<file path="config.mk">
export PLATFORM = asap7
export DESIGN_NAME = ifetch_queue
export DESIGN_NICKNAME = d
export VERILOG_FILES = /design/src/rtl/ifetch_queue_pkg.sv /design/src/rtl/ifetch_queue_chk.sv /design/src/rtl/ifetch_queue_fifo.sv /design/src/rtl/ifetch_queue.sv
export SDC_FILE = /design/constraint.sdc
export NUM_CORES = 1
export LEC_CHECK = 0
export ABC_AREA = 1
export BUFFER_PORTS_ARGS = -buffer_cell BUFx2_ASAP7_75t_R
export CAP_MARGIN = 20
export CORE_ASPECT_RATIO = 1.1
export CORE_MARGIN = 0.75
export CORE_UTILIZATION = 55
export CORNER = TC
export CTS_CLUSTER_DIAMETER = 15
export CTS_CLUSTER_SIZE = 20
export DETAILED_ROUTE_END_ITERATION = 7
export GPL_TIMING_DRIVEN = 0
export PLACE_DENSITY = 0.73
export SYNTH_ARGS = -nofsm -noshare
export SYNTH_HDL_FRONTEND = slang
export SYNTH_SLANG_ARGS = --single-unit
export TNS_END_PERCENT = 1
</file>
<file path="constraint.sdc">
# times in ps, capacitances in fF
create_clock -name clk -period 800 [get_ports clk]
set_input_delay 40 -clock clk [delete_from_list [all_inputs] [get_ports clk]]
set_output_delay 40 -clock clk [all_outputs]
set_load 0.5 [all_outputs]
</file>
<file path="src/rtl/ifetch_queue_pkg.sv">
// Shared types and defaults for the instruction prefetch queue.
// The optional same-cycle response bypass is enabled by defining IFETCH_BYPASS_EN.
package ifetch_queue_pkg;

  localparam int          IFQ_DEPTH_DEFAULT    = 4;
  localparam logic [31:0] IFQ_RESET_PC_DEFAULT = 32'h0000_0000;
  localparam int          INST_WIDTH           = 32;
  localparam logic [31:0] PC_STEP              = 32'd4;

  // FETCH: no stale responses owed. DRAIN: discarding responses from before a redirect.
  typedef enum logic [0:0] {
    ST_FETCH = 1'b0,
    ST_DRAIN = 1'b1
  } ifq_state_e;

  // One buffered instruction together with the address it was fetched from.
  typedef struct packed {
    logic [31:0]           pc;
    logic [INST_WIDTH-1:0] ir;
  } ifq_entry_t;

  // Fetch addresses are always word aligned; the low two bits are discarded.
  function automatic logic [31:0] align_pc(input logic [31:0] pc);
    return {pc[31:2], 2'b00};
  endfunction

endpackage

</file>
<file path="src/rtl/ifetch_queue_chk.sv">
// Structural invariants of the prefetch queue: the credit scheme must never
// let a response push into a full queue, and owed responses stay bounded.
module ifetch_queue_chk #(
  parameter int DEPTH = 4,
  parameter int CW    = $clog2(DEPTH + 1)
) (
  input logic          clk,
  input logic          rst_n,
  input logic          push,
  input logic          pop,
  input logic [CW-1:0] count,
  input logic [CW-1:0] outstanding,
  input logic [CW-1:0] drop
);

  logic [CW:0] credit_s;

  // Combined occupancy used by the credit invariant.
  always_comb begin
    credit_s = {1'b0, count} + {1'b0, outstanding};
  end

  a_no_overflow: assert property (@(posedge clk) disable iff (!rst_n)
    !(push && !pop && (count == CW'(DEPTH))));

  a_credit: assert property (@(posedge clk) disable iff (!rst_n)
    credit_s <= (CW + 1)'(DEPTH));

  a_drop_owed: assert property (@(posedge clk) disable iff (!rst_n)
    drop <= outstanding);

endmodule

</file>
<file path="src/rtl/ifetch_queue_fifo.sv">
// Synchronous FIFO holding {pc, ir} entries. Flush empties it in one cycle.
// A pop on an empty FIFO is ignored; a push into a full FIFO is only accepted
// when a pop happens in the same cycle.
module ifetch_fifo
  import ifetch_queue_pkg::*;
#(
  parameter int DEPTH = IFQ_DEPTH_DEFAULT,
  parameter int CW    = $clog2(DEPTH + 1)
) (
  input  logic          clk,
  input  logic          rst_n,
  input  logic          flush,
  input  logic          push,
  input  ifq_entry_t    push_data,
  input  logic          pop,
  output ifq_entry_t    head_data,
  output logic [CW-1:0] count
);

  localparam int            AW      = $clog2(DEPTH);
  localparam logic [CW-1:0] DEPTH_C = CW'(DEPTH);

  ifq_entry_t    mem_r [DEPTH];
  logic [AW-1:0] wptr_r;
  logic [AW-1:0] rptr_r;
  logic [CW-1:0] count_r;
  logic          do_push_s;
  logic          do_pop_s;

  // Qualify push/pop against the current occupancy.
  always_comb begin
    do_pop_s  = pop && (count_r != {CW{1'b0}});
    do_push_s = push && ((count_r != DEPTH_C) || do_pop_s);
  end

  // Pointer and occupancy bookkeeping; flush wins over push and pop.
  always_ff @(posedge clk or negedge rst_n) begin
    if (!rst_n) begin
      wptr_r  <= {AW{1'b0}};
      rptr_r  <= {AW{1'b0}};
      count_r <= {CW{1'b0}};
    end else if (flush) begin
      wptr_r  <= {AW{1'b0}};
      rptr_r  <= {AW{1'b0}};
      count_r <= {CW{1'b0}};
    end else begin
      if (do_push_s) wptr_r <= wptr_r + 1'b1;
      if (do_pop_s)  rptr_r <= rptr_r + 1'b1;
      case ({do_push_s, do_pop_s})
        2'b10:   count_r <= count_r + 1'b1;
        2'b01:   count_r <= count_r - 1'b1;
        default: count_r <= count_r;
      endcase
    end
  end

  // Entry storage; contents are only observed while count is non-zero.
  always_ff @(posedge clk) begin
    if (do_push_s && !flush) mem_r[wptr_r] <= push_data;
  end

  assign head_data = mem_r[rptr_r];
  assign count     = count_r;

endmodule

</file>
<file path="src/rtl/ifetch_queue.sv">
// Instruction prefetch unit: in-order word fetches under a credit limit,
// DEPTH-entry {pc, ir} queue towards decode, redirect flush with discard of
// responses still owed from before the redirect.
// Optional: IFETCH_BYPASS_EN presents a response straight to decode when the
// queue is empty and nothing stale is owed.
module ifetch_queue
  import ifetch_queue_pkg::*;
#(
  parameter int          DEPTH    = IFQ_DEPTH_DEFAULT,
  parameter logic [31:0] RESET_PC = IFQ_RESET_PC_DEFAULT
) (
  input  logic        clk,
  input  logic        rst_n,
  input  logic        redirect_valid,
  input  logic [31:0] redirect_pc,
  output logic        imem_req_valid,
  input  logic        imem_req_ready,
  output logic [31:0] imem_req_addr,
  input  logic        imem_rsp_valid,
  input  logic [31:0] imem_rsp_data,
  output logic        ir_valid,
  input  logic        ir_ready,
  output logic [31:0] ir,
  output logic [31:0] ir_pc
);

  localparam int          CW      = $clog2(DEPTH + 1);
  localparam logic [CW:0] DEPTH_W = (CW + 1)'(DEPTH);

  logic [31:0]   fpc_r;
  logic [31:0]   rpc_r;
  logic [CW-1:0] outstanding_r;
  logic [CW-1:0] drop_r;
  ifq_state_e    state_r;
  ifq_state_e    state_nxt_s;

  logic [CW-1:0] fifo_count_s;
  ifq_entry_t    fifo_head_s;
  ifq_entry_t    push_entry_s;
  logic [CW:0]   credit_s;
  logic          req_valid_s;
  logic          req_fire_s;
  logic          rsp_keep_s;
  logic          bypass_s;
  logic          push_s;
  logic          pop_s;
  logic          ir_valid_s;
  logic [CW-1:0] outstanding_nxt_s;
  logic [CW-1:0] drop_nxt_s;

  // Handshake qualification: credit-limited requests, redirect suppresses everything.
  always_comb begin
    credit_s    = {1'b0, fifo_count_s} + {1'b0, outstanding_r};
    req_valid_s = rst_n && !redirect_valid && (credit_s < DEPTH_W);
    req_fire_s  = req_valid_s && imem_req_ready;
    rsp_keep_s  = imem_rsp_valid && (drop_r == {CW{1'b0}}) && !redirect_valid;
`ifdef IFETCH_BYPASS_EN
    bypass_s    = rsp_keep_s && (fifo_count_s == {CW{1'b0}});
`else
    bypass_s    = 1'b0;
`endif
    ir_valid_s  = !redirect_valid && ((fifo_count_s != {CW{1'b0}}) || bypass_s);
    pop_s       = ir_valid_s && ir_ready && (fifo_count_s != {CW{1'b0}});
    push_s      = rsp_keep_s && !(bypass_s && ir_ready);
    push_entry_s.pc = rpc_r;
    push_entry_s.ir = imem_rsp_data;
  end

  // Owed-response accounting; on redirect every response still owed becomes stale.
  always_comb begin
    if (req_fire_s && !imem_rsp_valid) begin
      outstanding_nxt_s = outstanding_r + 1'b1;
    end else if (!req_fire_s && imem_rsp_valid) begin
      outstanding_nxt_s = outstanding_r - 1'b1;
    end else begin
      outstanding_nxt_s = outstanding_r;
    end
    if (redirect_valid) begin
      drop_nxt_s = outstanding_nxt_s;
    end else if (imem_rsp_valid && (drop_r != {CW{1'b0}})) begin
      drop_nxt_s = drop_r - 1'b1;
    end else begin
      drop_nxt_s = drop_r;
    end
  end

  // Next-state logic: DRAIN while stale responses are still owed.
  always_comb begin
    state_nxt_s = state_r;
    case (state_r)
      ST_FETCH: begin
        if (redirect_valid && (drop_nxt_s != {CW{1'b0}})) state_nxt_s = ST_DRAIN;
        else state_nxt_s = ST_FETCH;
      end
      ST_DRAIN: begin
        if (drop_nxt_s == {CW{1'b0}}) state_nxt_s = ST_FETCH;
        else state_nxt_s = ST_DRAIN;
      end
      default: state_nxt_s = ST_FETCH;
    endcase
  end

  // Fetch/return PCs, counters and FSM state.
  always_ff @(posedge clk or negedge rst_n) begin
    if (!rst_n) begin
      fpc_r         <= RESET_PC;
      rpc_r         <= RESET_PC;
      outstanding_r <= {CW{1'b0}};
      drop_r        <= {CW{1'b0}};
      state_r       <= ST_FETCH;
    end else begin
      outstanding_r <= outstanding_nxt_s;
      drop_r        <= drop_nxt_s;
      state_r       <= state_nxt_s;
      if (redirect_valid) begin
        fpc_r <= align_pc(redirect_pc);
        rpc_r <= align_pc(redirect_pc);
      end else begin
        if (req_fire_s) fpc_r <= fpc_r + PC_STEP;
        if (rsp_keep_s) rpc_r <= rpc_r + PC_STEP;
      end
    end
  end

  ifetch_fifo #(
    .DEPTH(DEPTH),
    .CW   (CW)
  ) u_fifo (
    .clk      (clk),
    .rst_n    (rst_n),
    .flush    (redirect_valid),
    .push     (push_s),
    .push_data(push_entry_s),
    .pop      (pop_s),
    .head_data(fifo_head_s),
    .count    (fifo_count_s)
  );

  ifetch_queue_chk #(
    .DEPTH(DEPTH),
    .CW   (CW)
  ) u_chk (
    .clk        (clk),
    .rst_n      (rst_n),
    .push       (push_s),
    .pop        (pop_s),
    .count      (fifo_count_s),
    .outstanding(outstanding_r),
    .drop       (drop_r)
  );

  // Decode-side view: queue head, else the bypassed response, else idle values.
  always_comb begin
    if (fifo_count_s != {CW{1'b0}}) begin
      ir    = fifo_head_s.ir;
      ir_pc = fifo_head_s.pc;
    end else if (bypass_s) begin
      ir    = imem_rsp_data;
      ir_pc = rpc_r;
    end else begin
      ir    = 32'h0000_0000;
      ir_pc = RESET_PC;
    end
  end

  assign imem_req_valid = req_valid_s;
  assign imem_req_addr  = fpc_r;
  assign ir_valid       = ir_valid_s;

endmodule
</file>
==> run summary, run 1 <==
The final count of negative-setup-slack endpoints is 0. For this design, the slowest cell found on the critical path is DFFASRHQNx1. For this run, asynchronously set or reset flops after synthesis account for 0.227. For this run, design rule violations remaining after detail routing come to 0. The initial DRC count came out at 388. The critical path data arrival time is 406 ps. At the pin with the least slew margin, the transition time is 108 ps. The count of port buffers added during placement came out at 159. The cell count after synthesis is 1,790. The initial cell density of the core is 0.554.

The endpoint of the lowest-slack register-to-register path is u_fifo.mem_r[2][62]. The source-to-sink clock delay at the later pin of the worst-skew pair came out at 91 ps. The sequential element share of the synthesized area came out at 0.413. The worst setup path is captured at an output pin.

The synthesized design spends more area on one cell type than any other, namely DFFHQNx1. The first detailed-routing pass ran for 4 iterations. After routing the design area is 277 um^2. After synthesis, the cell types taking the most area are DFFHQNx1 (30%), AO21x1 (11%), DFFASRHQNx1 (11%), NOR2x1 (11%), AO21x2 (9.7%). The average cell area after synthesis is 0.135 um^2.

The global-route wire length before repair is 8.39 mm. The final-report max-slew violation count is 0. The worst IR drop on VDD came out at 3.24 mV. TritonCTS built the clock tree. The number of clock sinks came out at 321. Hold is met by 4.18 ps. For flop-to-flop paths, the worst setup slack is 425 ps. The sum of routed wire length over all layers came out at 5.40 mm. The leakage power is 252 nW. Once detail routing completed, the nets flagged for antenna violations numbered 0. The area of the core is 437 um^2. The top-level port count is 168. At the worst endpoint, the required time is 760 ps.

The via-per-instance ratio came out at 7.42. The flow ran to the end, and the final reports show no timing, DRC or antenna violations. The yosys synthesis warning count came out at 1. The number of hold violations in the final report is 0. Setup repair after global routing left no endpoint under its margin. The number of buffers inserted by post-CTS setup repair is 0. The fmax is 2240 MHz. The clock buffer count from CTS is 20. In this run the cell area of the synthesized design comes to 242 um^2. The placed wire-length estimate after detailed placement is 3.96 mm.

The layout filler cell count came out at 2,318. The clock period minus final worst setup slack came out at 446 ps. In this run the worst setup path begins at u_fifo.rptr_r[0]. The count of nets after finishing came out at 2,223. In the global route stage, overall resource usage came out at 0.128. The portion of the clock cycle consumed by the worst path in the final layout is 0.557. The share of the synthesized area in the top cell type came out at 0.299. The path class of the tightest hold or removal check is input port to register. The cell area power density came out at 6690 nW/um^2. Of all nets on the critical path, the largest fanout is 10. The critical path ends at ir_pc[16]. The most common cell type on the critical path is BUFx2. In the synthesized netlist the dominant register cell turns out to be DFFHQNx1.

Relative to the synthesized area, the layout overhead comes to 14.5%. The total grt overflow came out at 0. The number of standard-cell rows in the floorplan is 81.

The post-CTS clock slew at the launch and capture registers of the worst setup and hold paths is 16 ps. For the worst flop-to-flop path, the logic depth is 10. The buffer levels on the longest clock path is 3. The floorplan die height came out at 23.5 um. The final weighted congestion in routability-driven placement is 0.603. The tightest slew margin relative to the limit is 0.662. Entering global routing, the biggest net connects 30 pins. The cell with the most instances after synthesis is AO21x1. The depth of the CTS H-tree is 1.

The setup TNS is 0 ps. For this block, the via count after detailed routing is 17,229. The number of global-route vias before repair came out at 15,927. STA classifies the critical path startpoint as a register. The fraction of final layout cells with drive strength greater than 1 came out at 0.354. The commonest cells after synthesis are AO21x1 (318), NOR2x1 (311), DFFHQNx1 (248). After detailed routing, the average wire length per cell comes to 2.32 um. The maximum clock skew at final layout is 9.93 ps.

Summing all placed instances gives a cell area of 262 um^2. The launch instance of the worst register-to-register path is drop_r[0]. The worst setup path category is register to output pin. The count of inserted antenna diode cells is 0. The max-cap check violation count is 0. The floorplan step defined a die boundary enclosing 505 um^2. Walking the worst path, the cells encountered are BUFx2 -> INVx1 -> BUFx2 -> BUFx2 -> AO21x1 -> AOI21x1 -> BUFx2.

For this run, the slowest stage of the critical path takes 56 ps. Measured along the x axis, the die boundary spans 21.5 um. The tree is rooted in a BUFx8.

After synthesis, the netlist uses 35 different library cells. The synthesis-stage register bit count came out at 321.
==> cells by family after synthesis <==
group,count (synthesis),share of synthesized area
compound gates,713,0.294
buf+inv,220,0.0846
other cells,2,0.000361
flops,321,0.413
xor+xnor,29,0.0192
simple gates,505,0.189
==> layout make-up <==
cell class              instances  area (um^2)  share of cell area
flip-flops and latches        321          100               0.361
plain buffers                 125         16.3              0.0588
well taps                     162         4.72              0.0170
tie cells                      77         3.37              0.0122
inverters                      95         4.20              0.0152
clock inverters                 1        0.408             0.00147
multi-input cells            1247          121               0.438
repair buffers                266         19.9              0.0718
clock buffers                  28         6.85              0.0247
==> through the flow <==
stage | instances | util | power [mW] | setup WS, ps
2_1_floorplan | 1865 | - | 1.32 | 476
3_3_place_gp | 2186 | 0.599 | 1.51 | 296
3_5_place_dp | 2188 | 0.600 | 1.51 | 381
4_1_cts | 2321 | 0.634 | 1.86 | 352
5_1_grt | 2322 | 0.634 | 1.92 | 338
6_report | 2322 | 0.634 | 1.85 | 354
==> how the worst min path moves through the flow <==
stage,depth (start not counted),end,start,slack [ps]
3_5_place_dp,1,imem_req_addr[27],rst_n,60
3_3_place_gp,3,rpc_r[31],redirect_pc[31],68
5_1_grt,5,rpc_r[13],redirect_pc[13],0.2
2_1_floorplan,0,drop_r[0],rst_n,19
4_1_cts,5,rpc_r[13],redirect_pc[13],0.06
6_report,5,rpc_r[13],redirect_pc[13],4
==> where the power goes <==
part | switching (mW) | leakage (nW) | internal [mW]
sequential | 0.0783 | 66.5 | 0.629
clock | 0.166 | 10.9 | 0.179
combinational | 0.387 | 175 | 0.415
==> state kept, by name, summed over array words and instances, names as in the netlist <==
name,flops
u_fifo.mem_r,248
imem_req_addr,30
rpc_r,30
drop_r,3
outstanding_r,3
u_fifo.count,3
u_fifo.rptr_r,2
u_fifo.wptr_r,2
==> repair_timing <==
action                                 4_1_cts  5_1_grt
endpoints found under the hold margin      197        3
gates resized for setup                      0        0
hold buffers                               104        1
==> placed cells by master, fill, tap and decap left out, types with 3 or more instances in the layout <==
cell type,instances
AND2x2,45
AND3x1,35
AND4x1,4
AO21x1,318
AO21x2,230
AO221x1,14
AOI21x1,72
BUFx12f,27
BUFx16f,20
BUFx2,337
BUFx4f,3
BUFx6f,26
BUFx8,3
DFFASRHQNx1,73
DFFHQNx1,248
INVx1,92
INVx2,3
NAND2x1,70
NAND2x2,4
NAND3x1,9
NOR2x1,311
NOR2x2,5
NOR3x1,3
OA211x2,3
OA21x2,21
OAI21x1,48
OAI22x1,3
OR3x1,10
OR4x1,7
TIEHIx1,73
TIELOx1,4
XOR2x2,29
==> layer usage <==
metal | GRT usage | vias up | routed length (um)
M3 | 0.280 | 967 | 2800
M6 | 0 | 0 | 0
M5 | 0.0185 | 0 | 101
M2 | 0.300 | 9518 | 2030
M1 | - | 6632 | -
M4 | 0.0197 | 112 | 467
M7 | 0 | - | 0
==> critical path, delay by kind of cell, from the launching register on <==
kind,cells,cell delay [ps]
buffers and inverters,5,204
AOI/OAI and AO/OA,2,47
DFF,1,56
(Power assumes the default switching activity.)
==> run 2: changes to the inputs <==
--- a/config.mk
+++ b/config.mk
@@ -10,13 +10,13 @@
 export CAP_MARGIN = 20
 export CORE_ASPECT_RATIO = 1.1
 export CORE_MARGIN = 0.75
-export CORE_UTILIZATION = 55
+export CORE_UTILIZATION = 54
 export CORNER = TC
 export CTS_CLUSTER_DIAMETER = 15
 export CTS_CLUSTER_SIZE = 20
 export DETAILED_ROUTE_END_ITERATION = 7
 export GPL_TIMING_DRIVEN = 0
-export PLACE_DENSITY = 0.73
+export PLACE_DENSITY = 0.75
 export SYNTH_ARGS = -nofsm -noshare
 export SYNTH_HDL_FRONTEND = slang
 export SYNTH_SLANG_ARGS = --single-unit
==> constraint.sdc (replaced) <==
# times in ps, capacitances in fF
create_clock -name clk -period 360 [get_ports clk]
set_input_delay 18 -clock clk [delete_from_list [all_inputs] [get_ports clk]]
set_output_delay 18 -clock clk [all_outputs]
set_load 0.5 [all_outputs]
==> run summary, run 2 (synthesis gave the netlist of run 1 again) <==
The width of the chip came out at 21.7 um. The kind of end point of the critical path is an output pin. The top-level port count came out at 168. The floorplan die height came out at 23.7 um. At the pin with the least slew margin, the transition time is 117 ps. The largest fanout of any net on the critical path is 10.

The sum of routed wire length over all layers is 5.55 mm. The via-per-instance ratio is 7.33. The number of standard-cell rows in the floorplan is 82. The pre-antenna-repair detailed-routing pass consisted of 4 iterations. In the layout the commonest cells are BUFx2 (411), AO21x1 (318), NOR2x1 (310). With fillers left out, the area of the finished cells amounts to 285 um^2. The data required time of the worst path is 342 ps. After detailed routing, the number of remaining DRC violations is 0. The critical path is of the register to output pin type.

Clock-pin slew was measured on the worst setup and hold paths at 17 ps. STA classifies the critical path startpoint as a register. The count of inserted antenna diode cells came out at 0. In the global route stage, overall resource usage came out at 0.128. Setup repair after global routing could not meet its margin everywhere. The cell area power density is 14,700 nW/um^2. The flip-flop count of the largest register, all copies and words added is 248. The placed cell area came out at 262 um^2. After global routing the overflow that remains totals 0.

The die footprint came out at 514 um^2. The fraction of final layout cells with drive strength greater than 1 came out at 0.383. The TritonCTS clock tree is done. After detailed placement, the design holds a cell count of 2,190.

The number of hold violations in the final report came out at 0. The tightest slew margin relative to the limit came out at 0.635. For this configuration, the core starts out at a cell density of 0.543. Max-cap violations in this run came to 0. The initial DRC count is 386.

The placed wire-length estimate after detailed placement came out at 3.97 mm. The final count of negative-setup-slack endpoints came out at 0. The part of the power in registers came out at 0.375. Leaving out fill and tap cells, the most frequent cell in the layout is BUFx2. The critical path data arrival time is 337 ps. The share of total power consumed by net switching is 0.340. The core region is 446 um^2. The number of global-route vias before repair came out at 16,511. The tightest min-delay check is of the input port to register type. For this design, the sink count on the clock tree is 321.

The clock period minus final worst setup slack is 355 ps. The detail route stage leaves a number of antenna-violating nets equal to 0. The net switching component of the power is 1.43 mW. The final-report max-slew violation count came out at 0.

The leakage power came out at 261 nW. Of the total power, combinational logic draws 0.443. The register with the most flip-flops is u_fifo.mem_r.

The fmax came out at 2810 MHz. The via count is 17,771. Counting the buffers created by CTS gives 20. The maximum clock skew at final layout came out at 9.31 ps. The count of port buffers added during placement came out at 159. Dividing the detail-routed wire length by the instance count gives 2.29 um. The portion of the clock cycle consumed by the worst path in the final layout is 0.987.

Routability-driven placement finished with a final weighted congestion of 0.598. The buffer levels on the longest clock path came out at 3. The source-to-sink clock delay at the later pin of the worst-skew pair is 91 ps.

The flow ran to the end, and the final reports show no timing, DRC or antenna violations. The depth of the CTS H-tree is 1. The layout overhead on the synthesized area is 17.8%.

The final layout contains 2,325 nets. The portion of total power attributed to the clock network is 0.182. The worst-case IR drop observed on VDD is 7.56 mV. The cell at the root of the clock tree is BUFx8. The number of standard cells in the layout, taps in and fillers out is 2,425. Entering global routing, the biggest net connects 29 pins. The internal power consumption came out at 2.77 mW. The global-route wire length before repair came out at 8.61 mm.
-- run 2: metrics by stage --
| step | power, mW | setup slack, ps | util | hold WS (ps) | setup TNS [ps] |
|---|---|---|---|---|---|
| final | 4.19 | 4.62 | 0.639 | 1.70 | 0 |
| after global routing | 4.33 | -10.3 | 0.639 | 0.582 | -280 |
| after CTS | 4.18 | -6.50 | 0.637 | 0.0537 | -332 |
| after detailed placement | 3.37 | -12.2 | 0.588 | 44.1 | -631 |
| after global placement | 3.35 | -106 | 0.587 | 45.5 | -2413 |
| after floorplan | 2.94 | 36.3 | - | -3.16 | 0 |
-- run 2: path summary, 6_finish.rpt --
path | startpoint | cells after the start | end | slack, ps
worst min-delay path | redirect_pc[6] | 5 | imem_req_addr[6] | 2
worst min register to register | u_fifo.mem_r[3][5] | 2 | u_fifo.mem_r[3][5] | 71
worst max-delay path | u_fifo.count[0] | 5 | ir[25] | 5
worst max register to register | drop_r[1] | 10 | u_fifo.mem_r[1][39] | 10
min in group asynchronous | rst_n | 5 | outstanding_r[1] | 9
max in group asynchronous | rst_n | 7 | rpc_r[13] | 292
-- run 2: layout make-up --
type	count	area [um^2]
plain buffers	125	16.6
clock buffers	27	6.77
clock inverters	1	0.408
fillers	2258	161
inverters	95	4.24
multi-input cells	1247	121
flip-flops and latches	321	100
well taps	164	4.78
tie cells	77	3.37
repair buffers	367	27.4
repair inverters	1	0.0583
-- run 2: power by group through the flow --
| stage | combinational [mW] | clock (mW) | sequential [mW] |
|---|---|---|---|
| finish | 1.86 | 0.765 | 1.57 |
| CTS | 1.84 | 0.770 | 1.57 |
| global placement | 1.75 | 0 | 1.60 |
| global route | 1.95 | 0.799 | 1.58 |
| floorplan | 1.36 | 0 | 1.59 |
| detailed placement | 1.77 | 0 | 1.60 |
-- run 2: layer usage --
metal / routed length, um / vias up / track usage
M6: 0 / 0 / 0
M7: 0 / - / 0
M2: 2040 / 9714 / 0.293
M3: 2900 / 1111 / 0.288
M5: 91 / 0 / 0.0157
M4: 518 / 111 / 0.0210
M1: - / 6835 / -
-- run 2: timing repair --
item,4_1_cts,5_1_grt
setup endpoints to repair,293,319
resized for setup,16,11
pin swaps,2,3
endpoints found under the hold margin,225,1
hold buffers,198,1
gates cloned,0,1
setup buffers,2,5
-- run 2: worst max-delay path, stage by stage (launching register included) --
cell and delay, ps:
DFFASRHQNx1 80, NAND2x2 34, NOR2x2 33, BUFx3 46, AOI21x1 21, BUFx2 22
==> run 3: changes to the inputs <==
--- a/config.mk
+++ b/config.mk
@@ -6,17 +6,19 @@
 export NUM_CORES = 1
 export LEC_CHECK = 0
 export ABC_AREA = 1
+export ABC_CLOCK_PERIOD_IN_PS = 360
 export BUFFER_PORTS_ARGS = -buffer_cell BUFx2_ASAP7_75t_R
 export CAP_MARGIN = 20
 export CORE_ASPECT_RATIO = 1.1
 export CORE_MARGIN = 0.75
-export CORE_UTILIZATION = 54
+export CORE_UTILIZATION = 39
 export CORNER = TC
 export CTS_CLUSTER_DIAMETER = 15
 export CTS_CLUSTER_SIZE = 20
 export DETAILED_ROUTE_END_ITERATION = 7
 export GPL_TIMING_DRIVEN = 0
-export PLACE_DENSITY = 0.75
+export PLACE_DENSITY = 0.57
+export REMOVE_ABC_BUFFERS = 1
 export SYNTH_ARGS = -nofsm -noshare
 export SYNTH_HDL_FRONTEND = slang
 export SYNTH_SLANG_ARGS = --single-unit
==> run summary, run 3 (synthesis gave the netlist of run 1 again) <==
The final-report max-slew violation count is 0. The number of standard-cell rows in the floorplan came out at 96. The worst IR drop on VDD came out at 4.80 mV. The number of buffers and inverters on the critical path is 4. The flow ran to the end, and the final reports show no timing, DRC or antenna violations.

The source-to-sink clock delay at the later pin of the worst-skew pair came out at 92 ps. Clock-pin slew was measured on the worst setup and hold paths at 18 ps. The largest fanout of any net on the critical path came out at 14. Entering global routing, the biggest net connects 50 pins. In the finished design, the share of the clock period the worst path needs comes to 0.998. The clock period minus final worst setup slack is 359 ps. The critical path goes through NAND2x2 -> OR2x2 -> NOR2x2 -> NAND2x2 -> NOR2x2 -> AND3x4 -> BUFx12f -> BUFx12f -> BUFx12f -> BUFx12f -> NOR2x1 -> AO21x2. In this design, the critical path's most frequently occurring cell is BUFx12f. The path class of the tightest hold or removal check is input port to register. Setup repair after global routing could not meet its margin everywhere. In this run the clock root is driven by a BUFx8. The final hold slack came out at 3.48 ps. The top-level port count is 168.

The max-cap check violation count is 0. The internal power consumption came out at 2.98 mW. The combinational power share is 0.473. Between clock sinks in the finished design, the worst skew comes to 10.3 ps.

The die footprint is 698 um^2. In this design, the largest share of critical-path delay is due to simple AND/OR/NAND/NOR gates. The post-placement worst setup slack is -275 ps. The layout overhead on the synthesized area is 20.8%. The leakage power is 277 nW. The congestion estimate from routability-driven global placement came to 0.522.

The library cell used most frequently in the layout, excluding fill and tap cells, is BUFx2. The number of clock sinks is 321. Dividing the detail-routed wire length by the instance count gives 2.30 um. The global-route wire length before repair is 8.54 mm. The tightest slew margin relative to the limit came out at 0.461. The top cell types in the final layout, fill and taps aside, are BUFx2 (331), AO21x1 (318), NOR2x1 (310). The transition time at the pin with the least slew margin is 172 ps. The design draws 4.45 mW. The width of the chip is 25.3 um.

u_fifo.mem_r holds more flip-flops than any other register. The number of hold violations in the final report was 0. The number of global-route vias before repair came out at 16,149.

After detailed routing, the number of remaining DRC violations is 0. The pre-antenna-repair detailed-routing pass consisted of 4 iterations. The flip-flop count of the largest register, all copies and words added is 248.

Once layout is complete, the utilization of the core stands at 0.476. The initial DRC count came out at 320. The count of inserted antenna diode cells came out at 0. The count of nets after finishing is 2,325. The cell area power density is 15,200 nW/um^2. The worst setup slack after layout is 0.853 ps. The longest individual stage delay on the worst path is 70 ps. In this run the number of H-tree levels came out at 1. The critical path data arrival time came out at 433 ps. The residual antenna-violating net count after detailed routing is 0.

For the worst setup path, the data required time is 434 ps. TritonCTS built the clock tree. Clock tree synthesis inserted a total of 20 buffers. The portion of total power attributed to the clock network came out at 0.173. Summed over all nets, the half-perimeter wirelength after detailed placement is 3.71 mm. Buffers placed on the I/O ports in this run total 161. After routing, the total negative slack on setup checks comes to 0 ps. For this block, the routed nets add up to 5.64 mm of wire. The area of the core came out at 614 um^2.

The fraction of final layout cells with drive strength greater than 1 came out at 0.387. The buffer levels on the longest clock path came out at 3. The kind of end point of the critical path is a register. Of the total power, registers draw 0.354. The total grt overflow came out at 0. The fmax is 2780 MHz. The overall track demand over capacity in global routing came out at 0.0938. Of the total power, the share spent switching nets is 0.330.

The slowest stage of the critical path belongs to the cell DFFASRHQNx1. The worst setup path is launched from a register. The floorplan step set the die height to 27.6 um. The initial utilization of the core area, before any placement, comes to 0.394.

The via count is 17,479. The via-per-instance ratio is 7.12. The net switching component of the power came out at 1.47 mW. The final count of negative-setup-slack endpoints came out at 0. The worst setup path category is register to register.
## run 3: cell count changes in the layout (fill, tap and decap cells not counted), sizes merged
cell	previous run	this run
NOR2	316	317
## run 3: repair_timing
item                                    4_1_cts  5_1_grt
endpoints found under the setup margin      358      152
gates cloned                                  3        9
hold endpoints to repair                    231        0
setup buffers                                29       29
pin swaps                                     8       38
hold buffers                                204        0
resized for setup                            48       75
## run 3: cell type report
| class | instances | area, um^2 |
|---|---|---|
| Tie cell | 77 | 3.37 |
| Inverter | 95 | 4.53 |
| Clock buffer | 27 | 6.74 |
| Tap cell | 192 | 5.60 |
| Fill cell | 3070 | 322 |
| Sequential cell | 321 | 100 |
| Clock inverter | 2 | 0.467 |
| Timing Repair Buffer | 492 | 49.5 |
| Multi-Input combinational cell | 1248 | 122 |
## run 3: through the flow
stage / instance area (um^2) / cells
floorplan: 229 / 1740
global placement: 246 / 2093
detailed placement: 259 / 2154
CTS: 286 / 2416
global route: 292 / 2454
finish: 292 / 2454
## run 3: routing by layer
layer  wire length (um)  up-vias  share of wire  track usage
M1                    -     6837              -            -
M4                  429       89          0.076       0.0193
M2                 2300     9751           0.41        0.224
M3                 2830      802           0.50        0.199
M5                   77        0          0.014       0.0110
M7                    0        -              0            0
M6                    0        0              0            0
## run 3: power by group through the flow
stage / sequential [mW] / clock (mW) / combinational [mW]
CTS: 1.58 / 0.778 / 1.97
global placement: 1.66 / 0 / 1.53
finish: 1.57 / 0.768 / 2.10
floorplan: 1.64 / 0 / 1.29
global route: 1.59 / 0.810 / 2.21
detailed placement: 1.62 / 0 / 1.80
## run 3: worst paths after layout
check | from | to | slack, ps | cells past startpoint
min in group asynchronous | rst_n | imem_req_addr[10] | 4 | 6
min | redirect_valid | imem_req_addr[2] | 3 | 2
max | drop_r[0] | u_fifo.mem_r[2][8] | 0.9 | 12
max in group asynchronous | rst_n | rpc_r[27] | 302 | 5
max reg2reg | drop_r[0] | u_fifo.mem_r[2][8] | 0.9 | 12
min reg2reg | u_fifo.mem_r[3][0] | u_fifo.mem_r[3][0] | 70 | 2
